**config.mk**
```make
export PLATFORM = asap7
export DESIGN_NAME = arm_dp_sequencer
export DESIGN_NICKNAME = d
export VERILOG_FILES = /design/src/rtl/arm_dp_sequencer.sv
export SDC_FILE = /design/constraint.sdc
export NUM_CORES = 1
export LEC_CHECK = 0
export BUFFER_PORTS_ARGS = -buffer_cell BUFx2_ASAP7_75t_R
export CAP_MARGIN = 15
export CORE_MARGIN = 2
export CORE_UTILIZATION = 52
export CORNER = TC
export DETAILED_ROUTE_END_ITERATION = 12
export GPL_TIMING_DRIVEN = 0
export PLACE_DENSITY = 0.78
export SLEW_MARGIN = 15
export SYNTH_ARGS = -nofsm -noshare
export SYNTH_HDL_FRONTEND = slang
export SYNTH_SLANG_ARGS = --single-unit
```
**constraint.sdc**
```tcl
# times in ps, capacitances in fF
create_clock -name clk -period 320 [get_ports clk]
set_clock_uncertainty 10 [all_clocks]
set_input_delay 32 -clock clk [delete_from_list [all_inputs] [get_ports clk]]
set_output_delay 32 -clock clk [all_outputs]
set_load 1 [all_outputs]
```
**src/rtl/arm_dp_sequencer.sv**
```systemverilog
// Multi-cycle sequencer for ARM data-processing instructions: fetches a little-endian
// word one byte at a time, decodes it once, and drives the ALU and register file for one cycle.
module arm_dp_sequencer (
  input  logic        clk,
  input  logic        rst_n,
  input  logic [7:0]  mem_data,
  input  logic        mem_ready,
  output logic        mem_req,
  output logic [31:0] mem_addr,
  input  logic [3:0]  alu_flags,
  output logic [4:0]  alu_op,
  output logic        alu_s,
  output logic        alu_out_en,
  output logic [3:0]  rn_sel,
  output logic [3:0]  rd_sel,
  output logic [3:0]  rm_sel,
  output logic        rf_we,
  output logic        imm_en,
  output logic [31:0] imm_val,
  output logic [3:0]  cpsr_flags,
  output logic        instr_done,
  output logic        undef
);

  typedef enum logic [1:0] {FETCH, DECODE, EXEC} state_t;

  state_t      state;
  logic [1:0]  cnt;
  logic [31:0] pc;
  logic [23:0] instr_lo;
  logic        go_exec;
  logic        dec_s;
  logic        dec_we;

  logic [31:0] word;
  logic [3:0]  op;
  logic        writes_rd;
  logic        legal;
  logic        pass;
  logic [31:0] imm32;
  logic [63:0] imm_dbl;
  logic [31:0] imm_rot;

  function automatic logic cond_pass(input logic [3:0] cond, input logic [3:0] f);
    logic n, z, c, v;
    {n, z, c, v} = f;
    case (cond)
      4'h0:    return z;
      4'h1:    return !z;
      4'h2:    return c;
      4'h3:    return !c;
      4'h4:    return n;
      4'h5:    return !n;
      4'h6:    return v;
      4'h7:    return !v;
      4'h8:    return c && !z;
      4'h9:    return !c || z;
      4'hA:    return n == v;
      4'hB:    return n != v;
      4'hC:    return !z && (n == v);
      4'hD:    return z || (n != v);
      4'hE:    return 1'b1;
      default: return 1'b0;
    endcase
  endfunction

  // Decode works on the word as it completes, so DECODE-cycle outputs come straight from registers.
  always_comb begin
    word      = {mem_data, instr_lo};
    op        = word[24:21];
    writes_rd = (op[3:2] != 2'b10);
    legal     = (word[27:26] == 2'b00) && (word[31:28] != 4'hF)
                && (word[25] || (word[11:4] == 8'h00))
                && (writes_rd ? (word[15:12] != 4'hF) : word[20]);
    pass      = cond_pass(word[31:28], cpsr_flags);
    imm32     = {24'h000000, word[7:0]};
    imm_dbl   = {imm32, imm32} >> {word[11:8], 1'b0};
    imm_rot   = imm_dbl[31:0];
  end

  assign mem_req  = rst_n && (state == FETCH);
  assign mem_addr = pc + {30'b0, cnt};

  always_ff @(posedge clk or negedge rst_n) begin
    if (!rst_n) begin
      state      <= FETCH;
      cnt        <= '0;
      pc         <= '0;
      instr_lo   <= '0;
      go_exec    <= 1'b0;
      dec_s      <= 1'b0;
      dec_we     <= 1'b0;
      alu_op     <= '0;
      alu_s      <= 1'b0;
      alu_out_en <= 1'b0;
      rn_sel     <= '0;
      rd_sel     <= '0;
      rm_sel     <= '0;
      rf_we      <= 1'b0;
      imm_en     <= 1'b0;
      imm_val    <= '0;
      cpsr_flags <= '0;
      instr_done <= 1'b0;
      undef      <= 1'b0;
    end else begin
      case (state)
        FETCH: begin
          if (mem_ready) begin
            cnt <= cnt + 2'd1;
            case (cnt)
              2'd0: instr_lo[7:0]   <= mem_data;
              2'd1: instr_lo[15:8]  <= mem_data;
              2'd2: instr_lo[23:16] <= mem_data;
              default: begin
                state      <= DECODE;
                alu_op     <= (op == 4'b1101) ? 5'b10000 : {1'b0, op};
                rn_sel     <= word[19:16];
                rd_sel     <= word[15:12];
                rm_sel     <= word[3:0];
                imm_en     <= word[25];
                imm_val    <= word[25] ? imm_rot : '0;
                go_exec    <= legal && pass;
                dec_s      <= word[20];
                dec_we     <= writes_rd;
                instr_done <= !(legal && pass);
                undef      <= !legal;
              end
            endcase
          end
        end
        DECODE: begin
          undef <= 1'b0;
          if (go_exec) begin
            state      <= EXEC;
            alu_out_en <= 1'b1;
            alu_s      <= dec_s;
            rf_we      <= dec_we;
            instr_done <= 1'b1;
          end else begin
            // Skipped or undefined: step over the word without touching ALU or register file.
            state      <= FETCH;
            pc         <= pc + 32'd4;
            instr_done <= 1'b0;
            alu_op     <= '0;
            rn_sel     <= '0;
            rd_sel     <= '0;
            rm_sel     <= '0;
            imm_en     <= 1'b0;
            imm_val    <= '0;
          end
        end
        EXEC: begin
          if (alu_s)
            cpsr_flags <= alu_flags;
          state      <= FETCH;
          pc         <= pc + 32'd4;
          alu_op     <= '0;
          alu_s      <= 1'b0;
          alu_out_en <= 1'b0;
          rn_sel     <= '0;
          rd_sel     <= '0;
          rm_sel     <= '0;
          rf_we      <= 1'b0;
          imm_en     <= 1'b0;
          imm_val    <= '0;
          instr_done <= 1'b0;
        end
        default: state <= FETCH;
      endcase
    end
  end

endmodule

```
==> key figures, run 1 <==
Route
  • Initial DRC count: 169
  • Routed Antenna Nets: 0
  • Vias/cell: 6.63
  • Final WL: slightly below 2000 um
  • M4 routed WL: 242 um
  • Per-cell routed wire length: 1.97 um
  • M3 wire len: 982 um
  • Remaining DRCs: 0
  • Pre-Repair DR Iteration Count: 4
  • Vias: 6510
  • M2 wire length: 647 um

Global routing
  • Remaining global-route overflow: 0
  • Total GRT Usage: 8.42%
  • Number of global-route vias before repair: 6058
  • First-pass GRT wire length: 3130 um
  • Largest net degree at the start of global routing: 49

Clock network
  • Total CTS buffers: 17
  • Root Buffer: BUFx4
  • Worst-Skew Late Latency: 83 ps
  • CTS tree: done
  • Sinks on Clock Net: between 100 and 150
  • Clk buf depth: 2
  • Reg clk slew, reported paths: 13 ps
  • Max H-tree Level: 4

Timing
  • Final-report hold violation count: 0
  • Worst-Margin Slew: 123 ps
  • Tmin final: 313 ps
  • Worst rel slew slack: 61.5%
  • Max Freq: 3.19 GHz
  • Final Cycle Share: 97.8%
  • # setup viols final: 0
  • RSZ-0062 raised after global routing: false
  • Max Slew Vio Count: 0
  • Setup_tns: 0 ps

Worst setup path
  • RR Startpoint: state[1]$_DFFE_PN0P_
  • RR Endpoint: pc[18]$_DFFE_PN0P_
  • Crit-path slowest cell: DFFASRHQNx1
  • Critical Path Source Type: flop
  • CP peak stage delay: approximately 71 ps
  • CP Class: reg -> reg
  • Worst setup EP type: flop
  • CP Launch Point: state[1]$_DFFE_PN0P_
  • R2R setup slack: 7 ps
  • Reg2Reg Depth: 6
  • Critical path, cell by cell: NAND2x1 -> OR2x2 -> AO21x1 -> OR3x1 -> OR5x1 -> XNOR2x2
  • CP Max Fanout: 5
  • WP data required: approximately 370 ps
  • Arrival time worst endpoint: 366 ps

Flow run
  • Maxcap violations: 0

Floorplan
  • Core footprint: 164 um2
  • Die area: 290 um2
  • Initial core utilization: 53.7%
  • # rows: 47
  • Die Ht: 17.0 um
  • Die width: 17.0 um
  • IO Pins: between 100 and 150

Pwr
  • Pwr/cell area: 18700 mW/mm2
  • P_leak: 0.0826 uW
  • Worst VDD drop: 0.00572 V

Synthesis
  • Register area share after synthesis: around half
  • Xor/xnor share of the synthesized area: 5.70%
  • Compound-gate portion of the synthesized area: approximately 18%
  • Mean Syn Cell Area: about 0.15 um2
  • Synth warn: 1
  • Seq cells post-synth: 120
  • Post-synthesis simple-gate area fraction: 17.3%
  • Cells taking the most area after synthesis: DFFASRHQNx1, INVx1, XNOR2x2, AO21x1, NOR2x1
  • Netlist cell types: 35
  • Netlist area before placement: 88.3 um2
  • Post-synth top area cell: DFFASRHQNx1
  • Largest family of logic cells by synthesized area: compound AO/OA/AOI/OAI gates
  • Area share of fa/ha/maj cells after synthesis: 0%
  • Post-Syn Instances: 596
  • Share of the synthesized area in the top cell type: 51.5%

Worst hold path
  • Min-delay src: mem_data[0]
  • Hold Path Class: in -> reg
  • Hold EP: alu_op[3]$_DFFE_PN0P_
  • WHS Path Cells: 4

Finish
  • Final #Nets: 893
  • Reg area: 45.5 um2
  • Area occupied by multi-input gates: 35.7 um2
  • Area Overhead vs Synth: 28.0%
  • Final instance area: 113 um2
  • Diodes inserted: 0
  • FILL cells: 853
  • Share of cells above drive strength 1: approximately a third

Placed design
  • Detailed placer's ending HPWL: 1480 um
  • Placed instance area: approximately 100 um2
  • GPL Wtd Cong: between 0.5 and 0.6
  • # port buffers: roughly 100

Run status
  • Outcome: finished clean
state kept, by name (all words and copies together) (netlist names):
register	flops
rn_sel	4
dec_s	1
imm_en	1
pc	30
rm_sel	4
cnt	2
imm_val	32
alu_out_en	1
alu_s	1
go_exec	1
undef	1
instr_done	1
rf_we	1
alu_op	5
cpsr_flags	4
rd_sel	4
instr_lo	24
dec_we	1
state	2
where the power goes:
group          internal (uW)  total [uW]  switching (uW)
Combinational            428         914             486
Clock                    328         495             167
Sequential               578         702             123
cells by family (layout without fill, tap and decap cells):
logic type | after synthesis | count (layout)
compound gates | 134 | 134
xor+xnor | 31 | 31
simple gates | 167 | 167
flops | 120 | 120
other cells | 1 | 120
buf+inv | 143 | 316
worst max-delay path by stage:
stage,end
final,pc[18]$_DFFE_PN0P_
after global routing,rd_sel[0]$_DFFE_PN0P_
after CTS,pc[18]$_DFFE_PN0P_
after detailed placement,pc[17]$_DFFE_PN0P_
after global placement,mem_req
after floorplan,pc[17]$_DFFE_PN0P_
stage by stage:
| stage | instances | worst slack, ps | util, % | total power (uW) | hold WS (ps) |
|---|---|---|---|---|---|
| after floorplan | 715 | -14.2 | - | 1370 | 0.837 |
| after global placement | 912 | -67.4 | 63.1 | 1580 | 46.6 |
| after detailed placement | 914 | -30.7 | 63.6 | 1600 | 38.5 |
| after CTS | 982 | 2.67 | 68.7 | 2120 | 0.414 |
| after global routing | 982 | 0.827 | 68.7 | 2190 | 0.00135 |
| final | 982 | 7.00 | 68.7 | 2110 | 3.78 |
synth_stat cells:
cell type and n:
AO222x2 6, OA31x2 1, BUFx2 27, AND3x1 26, NAND2x2 1, OAI21x1 24, OR3x1 29, AO221x1 5
OA211x2 6, AOI21x1 11, AO22x1 3, OR4x1 8, AND5x1 1, AO21x1 41, INVx1 116, AOI211x1 1
XNOR2x2 25, OA22x2 2, XOR2x2 2, NAND2x1 17, OR5x1 4, OAI22x1 12, OR4x2 2, TIEHIx1 1
AOI22x1 1, NOR2x1 40, XNOR2x1 4, OA21x2 8, NAND3x1 1, AND2x2 23, OR2x2 5, AND4x1 9
AO32x1 13, OR5x2 1, DFFASRHQNx1 120
repair_timing:
action	4_1_cts	5_1_grt
setup buffers	6	1
endpoints found under the hold margin	63	6
resized for setup	6	1
pin swaps	1	1
setup endpoints to repair	48	17
hold buffers	33	2
metal layers:
layer / part of all wire [%] / global-route usage, %
M2: 33 / 18.0
M3: 51 / 17.3
M4: 12 / 3.46
M5: 3.4 / 2.37
M6: 0 / 0
M7: 0 / 0
critical path: cells and delay by family, from the launching register on:
family	cells	cell delay (ps)
and+or+nand+nor	4	146
DFF	1	71
AOI/OAI and AO/OA	1	35
xor gates and xnor gates	1	30
cell type report:
type                            instances  share of cell area (%)
Sequential cell                       120                    40.2
Timing Repair Buffer                  147                    10.3
Multi-Input combinational cell        332                    31.6
Inverter                              116                    4.50
Tie cell                              120                    4.64
Clock buffer                           29                    4.64
Buffer                                 24                    1.63
Tap cell                               94                    2.43
layout by cell type (no fill, tap or decap), types with 6 or more instances in the layout:
cell type / synthesis / final
AND4x1: 9 / 9
INVx1: 116 / 115
NOR2x1: 40 / 40
BUFx8: 0 / 6
AND2x2: 23 / 23
OR3x1: 29 / 29
NAND2x1: 17 / 17
DFFASRHQNx1: 120 / 120
TIEHIx1: 1 / 120
OAI21x1: 24 / 24
OA211x2: 6 / 6
BUFx2: 27 / 158
BUFx3: 0 / 12
AO21x1: 41 / 41
OA21x2: 8 / 8
XNOR2x2: 25 / 25
BUFx10: 0 / 19
OAI22x1: 12 / 12
AOI21x1: 11 / 11
AO32x1: 13 / 13
OR4x1: 8 / 8
AO222x2: 6 / 6
AND3x1: 26 / 25
(Power assumes the default switching activity.)
==> run 2: changes to the inputs <==
CORE_UTILIZATION = 40   (was 52)
PLACE_DENSITY = unset   (was 0.78)
==> key figures, run 2 (synthesized netlist as in run 1, its figures left out) <==
Timing
  • # setup viols final: 0 (unchanged)
  • Worst rel slew slack: 61.9% (+0.47 points)
  • Max Slew Vio Count: 0 (unchanged)
  • Tmin final: 310 ps (-2.52 ps)
  • Max Freq: 3.22 GHz (+0.81%)
  • Final Cycle Share: 97.0% (-0.79 points)
  • Final worst setup slack: 9.53 ps (+2.52 ps)
  • Final-report hold violation count: 0 (unchanged)
  • Worst-Margin Slew: 122 ps (-1.51 ps)
  • RSZ-0062 raised after global routing: false
  • Setup_tns: 0 ps (unchanged)

Worst setup path
  • CP peak stage delay: 69 ps (-2 ps)
  • CP Class: reg -> reg
  • R2R setup slack: 10 ps (+3 ps)
  • CP Max Fanout: 10 (+5)
  • Worst setup EP type: flop
  • WP data required: 374 ps (about the same)
  • Critical Path Source Type: flop
  • RR Startpoint: state[1]$_DFFE_PN0P_
  • Crit path buf inv count: 1 (+1)
  • RR Endpoint: imm_val[21]$_DFFE_PN0P_
  • Arrival time worst endpoint: 364 ps (-2 ps)
  • Crit-path slowest cell: DFFASRHQNx1
  • Top delay family on crit path: simple AND/OR/NAND/NOR gates
  • Reg2Reg Depth: 6 (unchanged)
  • Critical path, cell by cell: BUFx2 -> AND2x2 -> AND3x1 -> AND3x1 -> AND2x2 -> AO222x2

Clock network
  • Clk buf depth: 2 (unchanged)
  • Sinks on Clock Net: 120 (unchanged)
  • Total CTS buffers: 17 (unchanged)
  • CTS tree: done
  • Root Buffer: BUFx4
  • Max H-tree Level: 4 (unchanged)
  • Reg clk slew, reported paths: 15 ps (about the same)
  • Worst-Skew Late Latency: 85 ps (+2 ps)

Global routing
  • Remaining global-route overflow: 0 (unchanged)
  • M4 Use GR: 2.73% (-0.72 points)
  • Largest net degree at the start of global routing: 41 (-16%)
  • M3 track demand over resource: 13.3% (-4.0 points)
  • First-pass GRT wire length: 3170 um (+1.4%)
  • Total GRT Usage: 6.80% (-1.6 points)
  • GRT M2 Usage: 15.3% (-2.7 points)
  • Busiest grt layer: M2
  • Number of global-route vias before repair: 5998 (-0.99%)

Route
  • Pre-Repair DR Iteration Count: 4 (unchanged)
  • Vias: 6524 (+0.22%)
  • Vias/cell: 6.51 (-1.8%)
  • Routed Antenna Nets: 0 (unchanged)
  • Initial DRC count: 141 (-17%)
  • Remaining DRCs: 0 (unchanged)
  • Final WL: 2010 um (+3.6%)
  • Per-cell routed wire length: 2.00 um (+1.5%)

Finish
  • FILL cells: 1160 (+36%)
  • Max FFs per register: 32 (unchanged)
  • Most common cell after layout, fill and taps aside: BUFx2
  • Final #Nets: 896 (+0.34%)
  • Share of cells above drive strength 1: 32.7% (+0.68 points)
  • Diodes inserted: 0 (unchanged)
  • Area Overhead vs Synth: 28.8%
  • Largest Register: imm_val
  • Most frequent cells in the layout: BUFx2, DFFASRHQNx1, TIEHIx1, INVx1
  • Biggest regs: imm_val (32), pc (30), instr_lo (24)
  • Final core occ: 52.7% (-16 points)
  • Final instance area: 114 um2 (+0.66%)
  • Non-filler cells, final: 1002 (+2.0%)

Flow run
  • Maxcap violations: 0 (unchanged)

Pwr
  • Worst VDD drop: 0.00549 V (-4.0%)
  • Pwr/cell area: 18500 mW/mm2 (-0.85%)
  • P_leak: 0.0832 uW (+0.72%)

Floorplan
  • Initial core utilization: 40.9% (-13 points)
  • Die Ht: 18.9 um (+11%)
  • Core footprint: 216 um2 (+31%)
  • Die width: 18.9 um (+11%)
  • Die area: 356 um2 (+23%)
  • IO Pins: 107 (unchanged)
  • # rows: 54 (+15%)

Placed design
  • Detailed placer's ending HPWL: 1530 um (+3.6%)
  • Placed instance count: 929 (+1.6%)
  • Placed instance area: 105 um2 (+0.58%)
  • Pre-CTS setup slack: -33.0 ps (-2.27 ps)
  • GPL Wtd Cong: 0.569 (-0.61%)
  • # port buffers: 103 (unchanged)

Run status
  • Outcome: finished clean

Worst hold path
  • Hold Path Class: in -> async
==> run 2: changes by cell type in the layout (fill, tap and decap cells not counted), moves of 2 or more <==
cell,delta
BUFx16f,+2
BUFx8,-5
INVx3,+2
INVx4,+3
INVx5,+4
INVx6,+2
==> run 2: power by group <==
| group | switching, uW | internal, uW | leakage (uW) | total [uW] |
|---|---|---|---|---|
| combinational | 486 | 429 | 0.0569 | 915 |
| clock | 205 | 286 | 0.00747 | 491 |
| sequential | 123 | 578 | 0.0188 | 700 |
==> run 2: cell type report <==
cell class	instances	area (um2)	area share [%]
Inverter	116	5.09	4.47
Tie cell	120	5.25	4.61
Tap cell	108	3.15	2.77
Buffer	24	1.81	1.59
Multi-Input combinational cell	332	35.8	31.4
Timing Repair Buffer	150	12.0	10.6
Sequential cell	120	45.5	40.0
Clock inverter	11	1.05	0.923
Clock buffer	21	4.16	3.65
==> run 2: timing repair <==
action,CTS,global route
hold buffers,33,2
endpoints found under the setup margin,63,14
setup buffers,6,3
resized for setup,6,1
endpoints found under the hold margin,84,3
pin swaps,1,1
==> run 2: layer usage <==
metal,vias to the layer above,routed length [um]
M6,0,0
M1,2424,-
M7,-,0
M3,380,976
M4,85,190
M2,3635,770
M5,0,70
==> run 2: worst max-delay path by stage <==
stage	start	end	slack [ps]	cells after the start
floorplan	pc[6]$_DFFE_PN0P_	pc[17]$_DFFE_PN0P_	-14	6
global placement	rst_n	mem_req	-77	3
detailed placement	pc[6]$_DFFE_PN0P_	pc[17]$_DFFE_PN0P_	-33	6
CTS	state[1]$_DFFE_PN0P_	pc[18]$_DFFE_PN0P_	4	6
global route	state[1]$_DFFE_PN0P_	imm_val[10]$_DFFE_PN0P_	1	6
finish	state[1]$_DFFE_PN0P_	imm_val[21]$_DFFE_PN0P_	10	6
==> run 2: worst register-to-register path, stage delays in order (launching register included) <==
cell and delay, ps:
DFFASRHQNx1 69, BUFx2 42, AND2x2 36, AND3x1 40
AND3x1 38, AND2x2 30, AO222x2 27
==> run 2: stage by stage <==
stage | hold slack, ps | total power (uW)
after floorplan | 0.837 | 1370
after global placement | 46.6 | 1590
after detailed placement | 35.7 | 1610
after CTS | 1.62 | 2120
after global routing | 4.98 | 2190
final | 5.59 | 2110
==> run 3: changes to the inputs <==
ABC_AREA = 1   (was unset)
==> key figures, run 3 <==
Global routing
  • Remaining global-route overflow: 0 (unchanged)
  • Largest net degree at the start of global routing: 50 (+22%)
  • Number of global-route vias before repair: 6232 (+3.9%)
  • First-pass GRT wire length: 3320 um (+4.5%)
  • Total GRT Usage: 6.69% (-0.11 points)

Route
  • Per-cell routed wire length: 1.89 um (-5.8%)
  • Remaining DRCs: 0 (unchanged)
  • Pre-Repair DR Iteration Count: 4 (unchanged)
  • Final WL: 2070 um (+3.3%)
  • Initial DRC count: 172 (+22%)
  • Routed Antenna Nets: 0 (unchanged)
  • Vias: 6835 (+4.8%)
  • Vias/cell: 6.22 (-4.5%)

Clock network
  • Reg clk slew, reported paths: 14 ps (about the same)
  • Total CTS buffers: 17 (unchanged)
  • Max H-tree Level: 4 (unchanged)
  • Sinks on Clock Net: 120 (unchanged)
  • Clk buf depth: 2 (unchanged)
  • Worst-Skew Late Latency: 83 ps (-2 ps)
  • Root Buffer: BUFx4
  • CTS tree: done

Pwr
  • P_leak: 0.0877 uW (+5.5%)
  • Design Power: 2330 uW (+11%)
  • Pwr/cell area: 19200 mW/mm2 (+3.8%)
  • Worst VDD drop: 0.00517 V (-5.8%)

Placed design
  • # port buffers: 104 (+0.97%)
  • Pre-CTS setup slack: -8.82 ps (+24.2 ps)
  • Detailed placer's ending HPWL: 1590 um (+3.9%)
  • GPL Wtd Cong: 0.554 (-2.6%)

Synthesis
  • Share of the synthesized area in the top cell type: 47.5% (-4.0 points)
  • Async S/R FF share, synth: 100% (unchanged)
  • Register area share after synthesis: 47.5% (-4.0 points)
  • Post-Syn Instances: 688 (+15%)
  • Seq cells post-synth: 120 (unchanged)
  • Mean Syn Cell Area: 0.139 um2 (-6.0%)
  • Synth top cells by count: INVx1, DFFASRHQNx1, NOR2x1
  • Synth warn: 1 (unchanged)
  • Count leader, synth: INVx1
  • Most used DFF post-synth: DFFASRHQNx1
  • Post-synth top area cell: DFFASRHQNx1
  • Netlist area before placement: 95.8 um2 (+8.5%)
  • Cells taking the most area after synthesis: DFFASRHQNx1, NOR2x1, AO21x1, INVx1, XOR2x2
  • Netlist cell types: 38 (+8.6%)

Finish
  • FILL cells: 1299 (+12%)
  • Largest Register: imm_val
  • Share of cells above drive strength 1: 29.4% (-3.3 points)
  • Diodes inserted: 0 (unchanged)
  • Most common cell after layout, fill and taps aside: BUFx2
  • Biggest regs: imm_val (32), pc (30), instr_lo (24)
  • Final core occ: 52.2% (-0.54 points)
  • Most frequent cells in the layout: BUFx2, INVx1, DFFASRHQNx1, TIEHIx1, NOR2x1
  • Area Overhead vs Synth: 26.8%
  • Max FFs per register: 32 (unchanged)
  • Final #Nets: 989 (+10%)

Floorplan
  • Die width: 19.5 um (+3.3%)
  • IO Pins: 107 (unchanged)
  • Core footprint: 233 um2 (+7.9%)
  • Die area: 379 um2 (+6.7%)
  • Die Ht: 19.5 um (+3.3%)
  • Initial core utilization: 41.2% (+0.24 points)
  • # rows: 56 (+3.7%)

Worst setup path
  • Arrival time worst endpoint: 361 ps (-3 ps)
  • Worst setup EP type: flop
  • Crit path buf inv count: 3 (+2)
  • CP Max Fanout: 7 (-3)
  • CP peak stage delay: 58 ps (-11 ps)
  • Reg2Reg Depth: 9 (+3)
  • RR Endpoint: pc[15]$_DFFE_PN0P_
  • Critical Path Source Type: flop
  • CP Class: reg -> reg
  • WP data required: 373 ps (about the same)
  • RR Startpoint: state[1]$_DFFE_PN0P_
  • R2R setup slack: 11 ps (+2 ps)
  • Top delay family on crit path: simple AND/OR/NAND/NOR gates
  • Crit-path slowest cell: DFFASRHQNx1
  • Critical path, cell by cell: BUFx6f -> XNOR2x1 -> INVx3 -> NAND2x2 -> INVx4 -> NAND3x2 -> NOR2x2 -> AND2x4 -> XOR2x2

Timing
  • RSZ-0062 raised after global routing: false
  • Final Cycle Share: 96.5% (-0.57 points)
  • Final-report hold violation count: 0 (unchanged)
  • Tmin final: 309 ps (-1.83 ps)
  • Final worst setup slack: 11.4 ps (+1.83 ps)
  • Hold WS: 4.55 ps (-1.04 ps)
  • Max Freq: 3.24 GHz (+0.59%)
  • Max Slew Vio Count: 0 (unchanged)
  • Setup_tns: 0 ps (unchanged)
  • Worst rel slew slack: 61.0% (-0.95 points)
  • Worst-Margin Slew: 125 ps (+3.03 ps)
  • # setup viols final: 0 (unchanged)

Flow run
  • Maxcap violations: 0 (unchanged)

Worst hold path
  • Hold Path Class: in -> reg
  • Min-delay src: mem_data[3]
  • Hold EP: instr_lo[11]$_DFFE_PN0P_
  • WHS Path Cells: 4

Run status
  • Outcome: finished clean
==> run 3: changes by cell type in the layout (fill, tap and decap cells not counted), sizes merged, moves of 10 or more <==
cell / previous run / this run
NOR2: 40 / 88
AO21: 41 / 71
XNOR2: 29 / 1
XOR2: 2 / 26
NAND2: 18 / 36
OR3: 29 / 15
BUF: 195 / 207
INV: 127 / 137
==> run 3: per-layer routing <==
metal / vias up / track usage (%) / wire [um]
M6: 0 / 0 / 0
M5: 0 / 1.85 / 53
M2: 3772 / 16.0 / 876
M1: 2643 / - / -
M3: 341 / 12.8 / 978
M7: - / 0 / 0
M4: 79 / 2.12 / 165
==> run 3: area by class of cell <==
type                       instances  area [um2]  share of cell area [%]
multi-input combinational        403        41.7                    34.3
tie                              120        5.25                    4.32
clock inverter                     4       0.335                   0.276
buffer                            31        2.81                    2.32
clock buffer                      28        4.90                    4.03
inverter                         133        5.96                    4.91
tap                              112        3.27                    2.69
timing repair buffer             148        11.8                    9.70
sequential                       120        45.5                    37.5
==> run 3: stage by stage <==
stage | std cells | cell area [um2]
2_1_floorplan | 807 | 101
3_3_place_gp | 1023 | 112
3_5_place_dp | 1025 | 113
4_1_cts | 1093 | 121
5_1_grt | 1099 | 121
6_report | 1099 | 121
==> run 3: worst min-delay path, delay by kind of cell <==
kind / cells / cell delay [ps]
compound gates: 1 / 21
buf+inv: 3 / 57
==> run 3: where the power goes <==
| group | switching [uW] | internal (uW) | leakage (uW) | total [uW] |
|---|---|---|---|---|
| logic | 610 | 520 | 0.0616 | 1130 |
| clock network | 183 | 311 | 0.00746 | 494 |
| registers | 112 | 597 | 0.0187 | 709 |
==> run 3: how the worst max path moves through the flow <==
stage | to | depth (start not counted) | slack, ps | start
final | pc[15]$_DFFE_PN0P_ | 9 | 11 | state[1]$_DFFE_PN0P_
after global routing | pc[15]$_DFFE_PN0P_ | 9 | 2 | state[1]$_DFFE_PN0P_
after CTS | pc[15]$_DFFE_PN0P_ | 9 | 1 | state[1]$_DFFE_PN0P_
after detailed placement | rm_sel[2]$_DFFE_PN0P_ | 8 | -9 | state[1]$_DFFE_PN0P_
after global placement | mem_req | 3 | -75 | rst_n
after floorplan | imm_val[22]$_DFFE_PN0P_ | 9 | 17 | state[1]$_DFFE_PN0P_
==> run 3: cell families (layout without fill, tap and decap cells) <==
group	Yosys count	count (layout)	synth area share (%)
AO/OA/AOI/OAI	145	145	15.7
XOR/XNOR	27	27	4.57
buffers and inverters	164	344	9.13
flip-flops	120	120	47.5
other	1	120	0.0457
AND/OR/NAND/NOR	231	231	23.1
==> run 3: what timing repair did <==
action	CTS	global route
hold buffers	34	0
resized for setup	1	2
setup buffers	2	6
gates cloned	0	0
setup endpoints to repair	42	41
pin swaps	1	3
endpoints found under the hold margin	59	0
